[src/rtl/r4_fft_seq_ctrl.sv]
// Front-end sequencer for the radix-4 pipeline FFT chain: gates and registers the
// input sample stream, generates unit-0 syncs and tracks job completion at the tail.
module r4_fft_seq_ctrl #(
   parameter int MAN_WIDTH = 16,
   parameter int EXP_WIDTH = 6,
   parameter int LDN_MIN   = 2,
   parameter int LDN_MAX   = 11,
   parameter int DRAIN_TO  = 8192
) (
   input  logic                 clk_sys,
   input  logic                 rst_sys_n,
   input  logic                 start_i,
   input  logic [3:0]           ldn_i,
   input  logic [7:0]           nblk_i,
   input  logic                 in_val_i,
   output logic                 in_ready_o,
   input  logic [MAN_WIDTH-1:0] in_real_i,
   input  logic [MAN_WIDTH-1:0] in_imag_i,
   input  logic [EXP_WIDTH-1:0] in_exp_i,
   output logic                 block_sync_o,
   output logic                 stage_sync_o,
   output logic                 data_val_o,
   output logic [MAN_WIDTH-1:0] data_real_o,
   output logic [MAN_WIDTH-1:0] data_imag_o,
   output logic [EXP_WIDTH-1:0] data_exp_o,
   output logic [3:0]           ldn_rg_o,
   input  logic                 tail_val_i,
   output logic                 busy_o,
   output logic                 done_o,
   output logic [1:0]           err_o
);

   localparam int SW = LDN_MAX;
   localparam int OW = 20;
   localparam int DW = $clog2(DRAIN_TO) + 1;
   localparam logic [3:0]    L_MIN   = 4'(LDN_MIN);
   localparam logic [3:0]    L_MAX   = 4'(LDN_MAX);
   localparam logic [DW-1:0] TO_LAST = DW'(DRAIN_TO - 1);

   typedef enum logic [1:0] {S_IDLE, S_RUN, S_DRAIN} state_t;

   state_t              r_state, w_state_nxt;
   logic [3:0]          r_ldn;
   logic [7:0]          r_nblk;
   logic [SW-1:0]       r_samp;
   logic [7:0]          r_blk;
   logic [OW-1:0]       r_out;
   logic [DW-1:0]       r_drain;
   logic [1:0]          r_err;
   logic                r_val, r_stage, r_block, r_done;
   logic [MAN_WIDTH-1:0] r_real, r_imag;
   logic [EXP_WIDTH-1:0] r_exp;

   logic                w_cfg_ok, w_start, w_accept;
   logic                w_samp_last, w_blk_last, w_job_last;
   logic                w_total_hit, w_to_hit, w_done_nxt, w_to_nxt;
   logic [SW:0]         w_n;
   logic [SW-1:0]       w_nm1;
   logic [OW-1:0]       w_total;

   assign w_cfg_ok    = (ldn_i >= L_MIN) && (ldn_i <= L_MAX) && (nblk_i != 8'd0);
   assign w_start     = start_i && (r_state == S_IDLE);
   assign w_accept    = in_val_i && (r_state == S_RUN);

   // N-1 from the latched ldn; for ldn = LDN_MAX the low bits of N are zero and wrap to all ones.
   assign w_n         = {{SW{1'b0}}, 1'b1} << r_ldn;
   assign w_nm1       = w_n[SW-1:0] - {{(SW-1){1'b0}}, 1'b1};
   assign w_total     = OW'(r_nblk) << r_ldn;

   assign w_samp_last = (r_samp == w_nm1);
   assign w_blk_last  = (r_blk == (r_nblk - 8'd1));
   assign w_job_last  = w_accept && w_samp_last && w_blk_last;
   assign w_total_hit = (r_out == w_total);
   assign w_to_hit    = (r_drain == TO_LAST);

   always_ff @(posedge clk_sys or negedge rst_sys_n) begin
      if (!rst_sys_n) r_state <= S_IDLE;
      else            r_state <= w_state_nxt;
   end

   always_comb begin
      w_state_nxt = r_state;
      w_done_nxt  = 1'b0;
      w_to_nxt    = 1'b0;
      case (r_state)
         S_IDLE:  if (start_i && w_cfg_ok) w_state_nxt = S_RUN;
         S_RUN:   if (w_job_last) w_state_nxt = S_DRAIN;
         S_DRAIN: begin
            // Completion wins over a timeout landing on the same cycle.
            if (w_total_hit) begin
               w_state_nxt = S_IDLE;
               w_done_nxt  = 1'b1;
            end else if (w_to_hit) begin
               w_state_nxt = S_IDLE;
               w_to_nxt    = 1'b1;
            end
         end
         default: w_state_nxt = S_IDLE;
      endcase
   end

   always_ff @(posedge clk_sys or negedge rst_sys_n) begin
      if (!rst_sys_n) begin
         r_ldn   <= '0;
         r_nblk  <= '0;
         r_samp  <= '0;
         r_blk   <= '0;
         r_out   <= '0;
         r_drain <= '0;
         r_err   <= '0;
         r_val   <= 1'b0;
         r_stage <= 1'b0;
         r_block <= 1'b0;
         r_done  <= 1'b0;
         r_real  <= '0;
         r_imag  <= '0;
         r_exp   <= '0;
      end else begin
         r_val   <= w_accept;
         r_stage <= w_accept && (r_samp == '0);
         r_block <= w_accept && (r_samp == '0) && (r_blk == '0);
         r_done  <= w_done_nxt;

         if (w_accept) begin
            r_real <= in_real_i;
            r_imag <= in_imag_i;
            r_exp  <= in_exp_i;
            if (w_samp_last) begin
               r_samp <= '0;
               r_blk  <= w_blk_last ? 8'd0 : r_blk + 8'd1;
            end else begin
               r_samp <= r_samp + {{(SW-1){1'b0}}, 1'b1};
            end
         end

         // Tail pulses count from RUN onward since the pipeline may emit before input ends.
         if (r_state != S_IDLE && tail_val_i) r_out <= r_out + {{(OW-1){1'b0}}, 1'b1};

         if (r_state == S_DRAIN) r_drain <= r_drain + {{(DW-1){1'b0}}, 1'b1};
         else                    r_drain <= '0;

         if (w_start) begin
            if (w_cfg_ok) begin
               r_ldn  <= ldn_i;
               r_nblk <= nblk_i;
               r_samp <= '0;
               r_blk  <= '0;
               r_out  <= '0;
               r_err  <= 2'b00;
            end else begin
               r_err  <= 2'b01;
            end
         end

         if (w_to_nxt) r_err <= 2'b10;
      end
   end

   assign in_ready_o   = (r_state == S_RUN);
   assign busy_o       = (r_state != S_IDLE);
   assign block_sync_o = r_block;
   assign stage_sync_o = r_stage;
   assign data_val_o   = r_val;
   assign data_real_o  = r_real;
   assign data_imag_o  = r_imag;
   assign data_exp_o   = r_exp;
   assign ldn_rg_o     = r_ldn;
   assign done_o       = r_done;
   assign err_o        = r_err;

endmodule

[config.mk]
export PLATFORM = asap7
export DESIGN_NAME = r4_fft_seq_ctrl
export DESIGN_NICKNAME = d
export VERILOG_FILES = /design/src/rtl/r4_fft_seq_ctrl.sv
export SDC_FILE = /design/constraint.sdc
export NUM_CORES = 1
export LEC_CHECK = 0
export BUFFER_PORTS_ARGS = -buffer_cell BUFx2_ASAP7_75t_R
export CAP_MARGIN = 20
export CELL_PAD_IN_SITES_DETAIL_PLACEMENT = 1
export CELL_PAD_IN_SITES_GLOBAL_PLACEMENT = 1
export CORE_MARGIN = 1.5
export CORE_UTILIZATION = 43
export CORNER = TC
export CTS_BUF_LIST = BUFx8_ASAP7_75t_R
export DETAILED_ROUTE_END_ITERATION = 7
export HOLD_SLACK_MARGIN = 10.0
export PLACE_DENSITY_LB_ADDON = 0.1
export SLEW_MARGIN = 10
export SYNTH_ARGS = -nofsm -noshare
export SYNTH_HDL_FRONTEND = slang
export SYNTH_SLANG_ARGS = --single-unit
[constraint.sdc]
# times in ps, capacitances in fF
create_clock -name clk_sys -period 410 [get_ports clk_sys]
set_clock_uncertainty 10 [all_clocks]
set_input_delay 41 -clock clk_sys [delete_from_list [all_inputs] [get_ports clk_sys]]
set_output_delay 41 -clock clk_sys [all_outputs]
set_load 1 [all_outputs]
Word level (Yosys, flattened, before mapping)
Cells that the tools add are included.
- input port bits: 55
- logic and storage cells: 78
- output and inout port bits: 50
- bits in registers: 111
- magnitude comparators: 2
- shift operators: 2
- equal/unequal tests: 9
- add/subtract/negate cells: 6
- reductions and logical operators: 18
- mux-type cells: 26
- operators by type and width (cell ; number):
    2-to-1 mux 20 bit ; 3
    2-to-1 mux 11 bit ; 4
    2-to-1 mux 8 bit ; 5
    adder 20 x 1 -> 20 bit (second input constant) ; 1
    == test 20 bit ; 1
    << shifter 8 x 4 -> 20 bit ; 1
    adder 14 x 1 -> 14 bit (second input constant) ; 1
    == test 14 x 13 -> 1 bit (second input constant) ; 1
    2-to-1 mux 14 bit ; 1
    2-to-1 mux 2 bit ; 6
    adder 11 x 1 -> 11 bit (second input constant) ; 1
    == test 11 bit ; 1
    zero test 11 bit ; 1
    << shifter 1 x 4 -> 11 bit (first input constant) ; 1
    subtractor 11 x 1 -> 11 bit (second input constant) ; 1
    logical AND 1 bit ; 10
    adder 8 x 1 -> 8 bit (second input constant) ; 1
    == test 8 bit ; 1
    zero test 8 bit ; 1
    nonzero test 8 bit ; 1
    subtractor 8 x 1 -> 8 bit (second input constant) ; 1
    2-to-1 mux 1 bit ; 6
    case mux 2 bit (3 select lines) ; 1
    >= comparator 4 x 2 -> 1 bit (second input constant) ; 1
    9 further kinds ; 11

Logic depth before layout (Yosys ltp)
- depth in word-level cells: 7
- gate-level depth with buffers: 10
- mapped depth without buffers: 8

Least setup slack after synthesis
Ideal clock, no wire load.
- path kind: reg-to-reg
- start: register r_out[1]
- end: register r_out[16]
- arrival: 424.4 ps
- stages on the path, launching flop included: 9
- setup time: 18.8 ps
- setup slack: -43.2 ps
- clock period less this slack: 453.2 ps
- buffers on the path: 0
- required time: 381.2 ps
- path through: DFFASRHQNx1 > OR2x2 > OR5x1 > OR2x2 > OR5x1 > OR4x1 > OR5x1 > XOR2x2 > AND2x2
- longest elaborated chain between the ends: 4
- ends and longest elaborated chain (item ; RTL line ; RTL):
    start, declared ; 47 ; logic [OW-1:0] r_out;
    start signal, assigned ; 137 ; if (r_state != S_IDLE && tail_val_i) r_out <= r_out + {{(OW-1){1'b0}}, 1'b1};
    adder 20 x 1 -> 20 bit (*) ; 137 ;
    2-to-1 mux 20 bit (*) ; 137 ;
    2-to-1 mux 20 bit ; 143 ; if (w_cfg_ok) begin
    2-to-1 mux 20 bit (*) ; 142 ; if (w_start) begin
Mark *: on every way between the ends. The rest lies on a longest branch, timed or not.
A chain may end at the register's enable or synchronous reset.

Worst setup path after layout
- start: register r_ldn[1], in the netlist ldn_rg_o[1]
- end: register r_blk[7]
- longest elaborated chain between the ends: 7
- ends and longest elaborated chain (item ; RTL line ; RTL):
    start, declared ; 43 ; logic [3:0] r_ldn;
    start signal, assigned ; 144 ; r_ldn <= ldn_i;
    << shifter 1 x 4 -> 11 bit (*) ; 66 ; assign w_n = {{SW{1'b0}}, 1'b1} << r_ldn;
    subtractor 11 x 1 -> 11 bit (*) ; 67 ; assign w_nm1 = w_n[SW-1:0] - {{(SW-1){1'b0}}, 1'b1};
    == test 11 bit (*) ; 70 ; assign w_samp_last = (r_samp == w_nm1);
    2-to-1 mux 8 bit (*) ; 128 ; if (w_samp_last) begin
    2-to-1 mux 8 bit (*) ; 124 ; if (w_accept) begin
    2-to-1 mux 8 bit ; 143 ;
    2-to-1 mux 8 bit (*) ; 142 ;
    end signal, assigned ; 130 ; r_blk <= w_blk_last ? 8'd0 : r_blk + 8'd1;
    end, declared ; 46 ; logic [7:0] r_blk;
Marked as above.

==> PnR_summary.wiki <==
{| class="wikitable"
! Metric !! Value
|-
| CP dominant cell by count || XOR2x2_ASAP7_75t_R
|-
| Clock tree from TritonCTS || built
|-
| Final cell utilization of the core || 0.5467
|-
| Number of cells traversed by the worst register-to-register path || 9
|-
| Global-route wire length before repair || 3702 um
|-
| Post-layout power || between 0.8 and 0.9 mW
|-
| Max-slew violation count || 0
|-
| Ratio of routed vias to standard cells || 6.742
|-
| Synthesized flop and latch total || between 100 and 150
|-
| Total Neg Setup Slack || 0 ps
|-
| I/O pin count || 105
|-
| Async set-or-reset flop fraction in the synthesized netlist || 1.000
|-
| Number of diodes || 0
|-
| CP Depth || 9
|-
| Gp weighted congestion || 0.5588
|-
| Total clock buffers created by CTS || 9
|-
| Vertical die dimension || 17.85 um
|-
| Critical Path RT || 439 ps
|-
| Net count reported at finish || 1027
|-
| Initial DRC Count || 150
|-
| Proportion of layout cells with a drive suffix above 1 || 0.3934
|-
| Cell-by-cell trace of the critical path || BUFx3 > XOR2x2 > AO21x1 > AO32x1 > NAND2x1 > OR4x1 > OR5x1 > XOR2x2 > AND2x2
|-
| Count of distinct cell types in the synthesized netlist || 29
|-
| Global routing usage summed across all routing layers || 0.08735
|-
| Total power density per cell area || 6951 nW/um^2
|-
| Result of the run || finished, final reports clean
|-
| HPWL reported at the end of detailed placement || 1717 um
|-
| Most frequently used flop master after synthesis || DFFASRHQNx1_ASAP7_75t_R
|-
| Part of the Yosys area used for sequential elements || 0.4436
|-
| Final worst path period need || around 400 ps
|-
| DRC violations left || 0
|-
| Post-detailed-route wirelength per cell || about 2.1 um
|-
| Library cell with the largest summed area after synthesis || DFFASRHQNx1_ASAP7_75t_R
|-
| Final Hold Fails || 0
|-
| H-tree lvl count || 3
|-
| CP Capture Type || flop
|-
| Relative slew margins || 0.3731
|-
| Arrival time at the worst endpoint || 431 ps
|-
| DR pass1 iterations || 4
|-
| Core region area || 215.7 um^2
|-
| RSZ-0062 raised after global routing || no
|-
| Achievable frequency || about 2500 MHz
|-
| Cell leakage power || 91.00 nW
|-
| Die area || about 320 um^2
|-
| Post-DRT Antenna Nets || 0
|-
| Total number of vias || 7308
|-
| VDD IR max || 2.475 mV
|-
| Total routed wirelength || 2321 um
|-
| Max cap viols || 0
|-
| Maximum number of pins on one net before global-route repair || 55
|-
| Clock tree root buffer cell || BUFx8_ASAP7_75t_R
|-
| Port Buffer Count || around 100
|-
| Kind of launch point of the worst setup path || flop
|-
| Via count of the first global-routing pass || 7179
|-
| Residual overflow from global routing || 0
|-
| Filler cells || 1557
|-
| Initial Util || 0.4397
|-
| Final setup vio count || 0
|-
| Worst-Skew Late Latency || 58 ps
|-
| Cell area after technology mapping || between 90 and 100 um^2
|-
| Kind of cell adding the most delay to the critical path || simple AND/OR/NAND/NOR gates
|-
| Number of warnings reported in the yosys synthesis log || 1
|-
| Min-delay worst type || primary input to async pin
|-
| Final design instance area without fill || 117.9 um^2
|-
| Signed area change from the synthesized netlist to the final layout || 24.33%
|-
| Cell with the largest stage delay on the worst path || DFFASRHQNx1_ASAP7_75t_R
|-
| Period utilization || 0.9814
|-
| Number of sinks handled by clock tree synthesis || 111
|-
| Worst path buffer plus inverter count || 1
|-
| Post-synthesis instance total || 688
|-
| Crit Path Category || flop to flop
|-
| Syn_area_per_cell || 0.1379 um^2
|-
| Top cells by area in the synthesized netlist || DFFASRHQNx1_ASAP7_75t_R 44%, AND2x2_ASAP7_75t_R 7.0%, AND3x1_ASAP7_75t_R 6.4%
|-
| Site Rows || 54
|-
| Top fanout value on the critical path || 10
|-
| Slowest Stage Delay on Critical Path || 72 ps
|-
| Die Wd || between 15 and 20 um
|-
| Register clock-pin slew on the reported worst setup and hold paths || 23 ps
|-
| Post-Place Cell Area || 111.2 um^2
|-
| Clk buf depth || 2
|-
| Measured slew at the worst slew-check pin || 200.6 ps
|-
| Top-area cell type share of the netlist area || 0.4436
|}
## routing by layer
layer  share of wire  wire length, um  up-vias  track usage
M4             0.077              178       51      0.02039
M6                 0                0        0            0
M7                 0                0        -            0
M3              0.50             1171      360       0.1827
M5             0.023               53        0      0.02051
M1                 -                -     2774            -
M2              0.40              917     4123       0.2014
## final cells by class
type / count / area (um^2) / share of cell area
Timing Repair Buffer: 197 / 15.29 / 0.1297
Tie cell: 111 / 4.855 / 0.04117
Inverter: 77 / 3.383 / 0.02868
Tap cell: 108 / 3.149 / 0.02670
Multi-Input combinational cell: 465 / 46.89 / 0.3976
Sequential cell: 111 / 42.08 / 0.3568
Clock buffer: 11 / 1.925 / 0.01632
Clock inverter: 4 / 0.3645 / 0.003091
## flip-flops by register name (all words and copies together) (netlist names)
name          cells
data_exp_o        6
ldn_rg_o          4
r_nblk            8
err_o             2
r_drain          14
data_real_o      16
r_samp           11
done_o            1
block_sync_o      1
data_imag_o      16
r_state           2
r_blk             8
r_out            20
data_val_o        1
stage_sync_o      1
## synth_stat cells (10+ instances only)
| cell | instances |
|---|---|
| OR5x1_ASAP7_75t_R | 12 |
| OA211x2_ASAP7_75t_R | 10 |
| INVx1_ASAP7_75t_R | 77 |
| BUFx2_ASAP7_75t_R | 34 |
| XNOR2x2_ASAP7_75t_R | 22 |
| AO21x1_ASAP7_75t_R | 68 |
| OR2x2_ASAP7_75t_R | 20 |
| OAI21x1_ASAP7_75t_R | 10 |
| OR3x1_ASAP7_75t_R | 21 |
| AND2x2_ASAP7_75t_R | 76 |
| OA21x2_ASAP7_75t_R | 19 |
| DFFASRHQNx1_ASAP7_75t_R | 111 |
| AND3x1_ASAP7_75t_R | 69 |
| XOR2x2_ASAP7_75t_R | 20 |
| OR4x1_ASAP7_75t_R | 18 |
| NOR2x1_ASAP7_75t_R | 15 |
| NAND2x1_ASAP7_75t_R | 45 |
## cells in the final DEF (no fill, tap or decap), types with 10 or more instances in the layout
cell	count
NAND2x1_ASAP7_75t_R	45
AO21x1_ASAP7_75t_R	68
OR5x1_ASAP7_75t_R	12
DFFASRHQNx1_ASAP7_75t_R	111
TIEHIx1_ASAP7_75t_R	111
AND2x2_ASAP7_75t_R	76
AND3x1_ASAP7_75t_R	69
OR3x1_ASAP7_75t_R	21
XNOR2x2_ASAP7_75t_R	22
BUFx8_ASAP7_75t_R	11
INVx1_ASAP7_75t_R	76
OR4x1_ASAP7_75t_R	18
OA21x2_ASAP7_75t_R	19
BUFx2_ASAP7_75t_R	153
OR2x2_ASAP7_75t_R	20
OAI21x1_ASAP7_75t_R	10
NOR2x1_ASAP7_75t_R	15
XOR2x2_ASAP7_75t_R	20
OA211x2_ASAP7_75t_R	10
BUFx3_ASAP7_75t_R	39
## report_power, final
group	leakage [nW]	internal (mW)	switching, mW
Combinational	69.2	0.146	0.102
Clock	3.06	0.0966	0.110
Sequential	18.7	0.305	0.0599
## timing repair
action	4_1_cts	5_1_grt
setup endpoints to repair	2	55
hold buffers	47	2
resized for setup	0	1
endpoints found under the hold margin	88	2
pin swaps	1	8
cloned	0	1
setup buffers	1	8
## logic make-up after synthesis
group,Yosys count,share of synthesized area
and+or+nand+nor,287,0.2745
AOI/OAI and AO/OA,136,0.1488
DFF,111,0.4436
buffers and inverters,111,0.06164
xor gates and xnor gates,42,0.07101
other,1,0.0004611
## metrics by stage
| stage | hold slack [ps] | setup slack, ps | cells |
|---|---|---|---|
| after CTS | 10.03 | 1.048 | 1073 |
| final | 5.911 | 7.615 | 1084 |
| after floorplan | 9.837 | -24.28 | 798 |
| after detailed placement | 57.80 | -0.4460 | 1010 |
| after global routing | 10.60 | 0.2403 | 1084 |
| after global placement | 57.68 | 4.676 | 1010 |
## path summary, 6_finish.rpt
path                              startpoint              to  slack [ps]
min in group clk_sys            in_real_i[3]  data_real_o[3]          12
worst min register to register     r_out[18]       r_out[18]          59
worst max register to register   ldn_rg_o[1]        r_blk[7]           8
worst min-delay path               rst_sys_n      r_drain[4]           6
worst max-delay path             ldn_rg_o[1]        r_blk[7]           8
max in group asynchronous          rst_sys_n        r_blk[4]         257
Note: power is estimated with default switching activity, not from simulation.
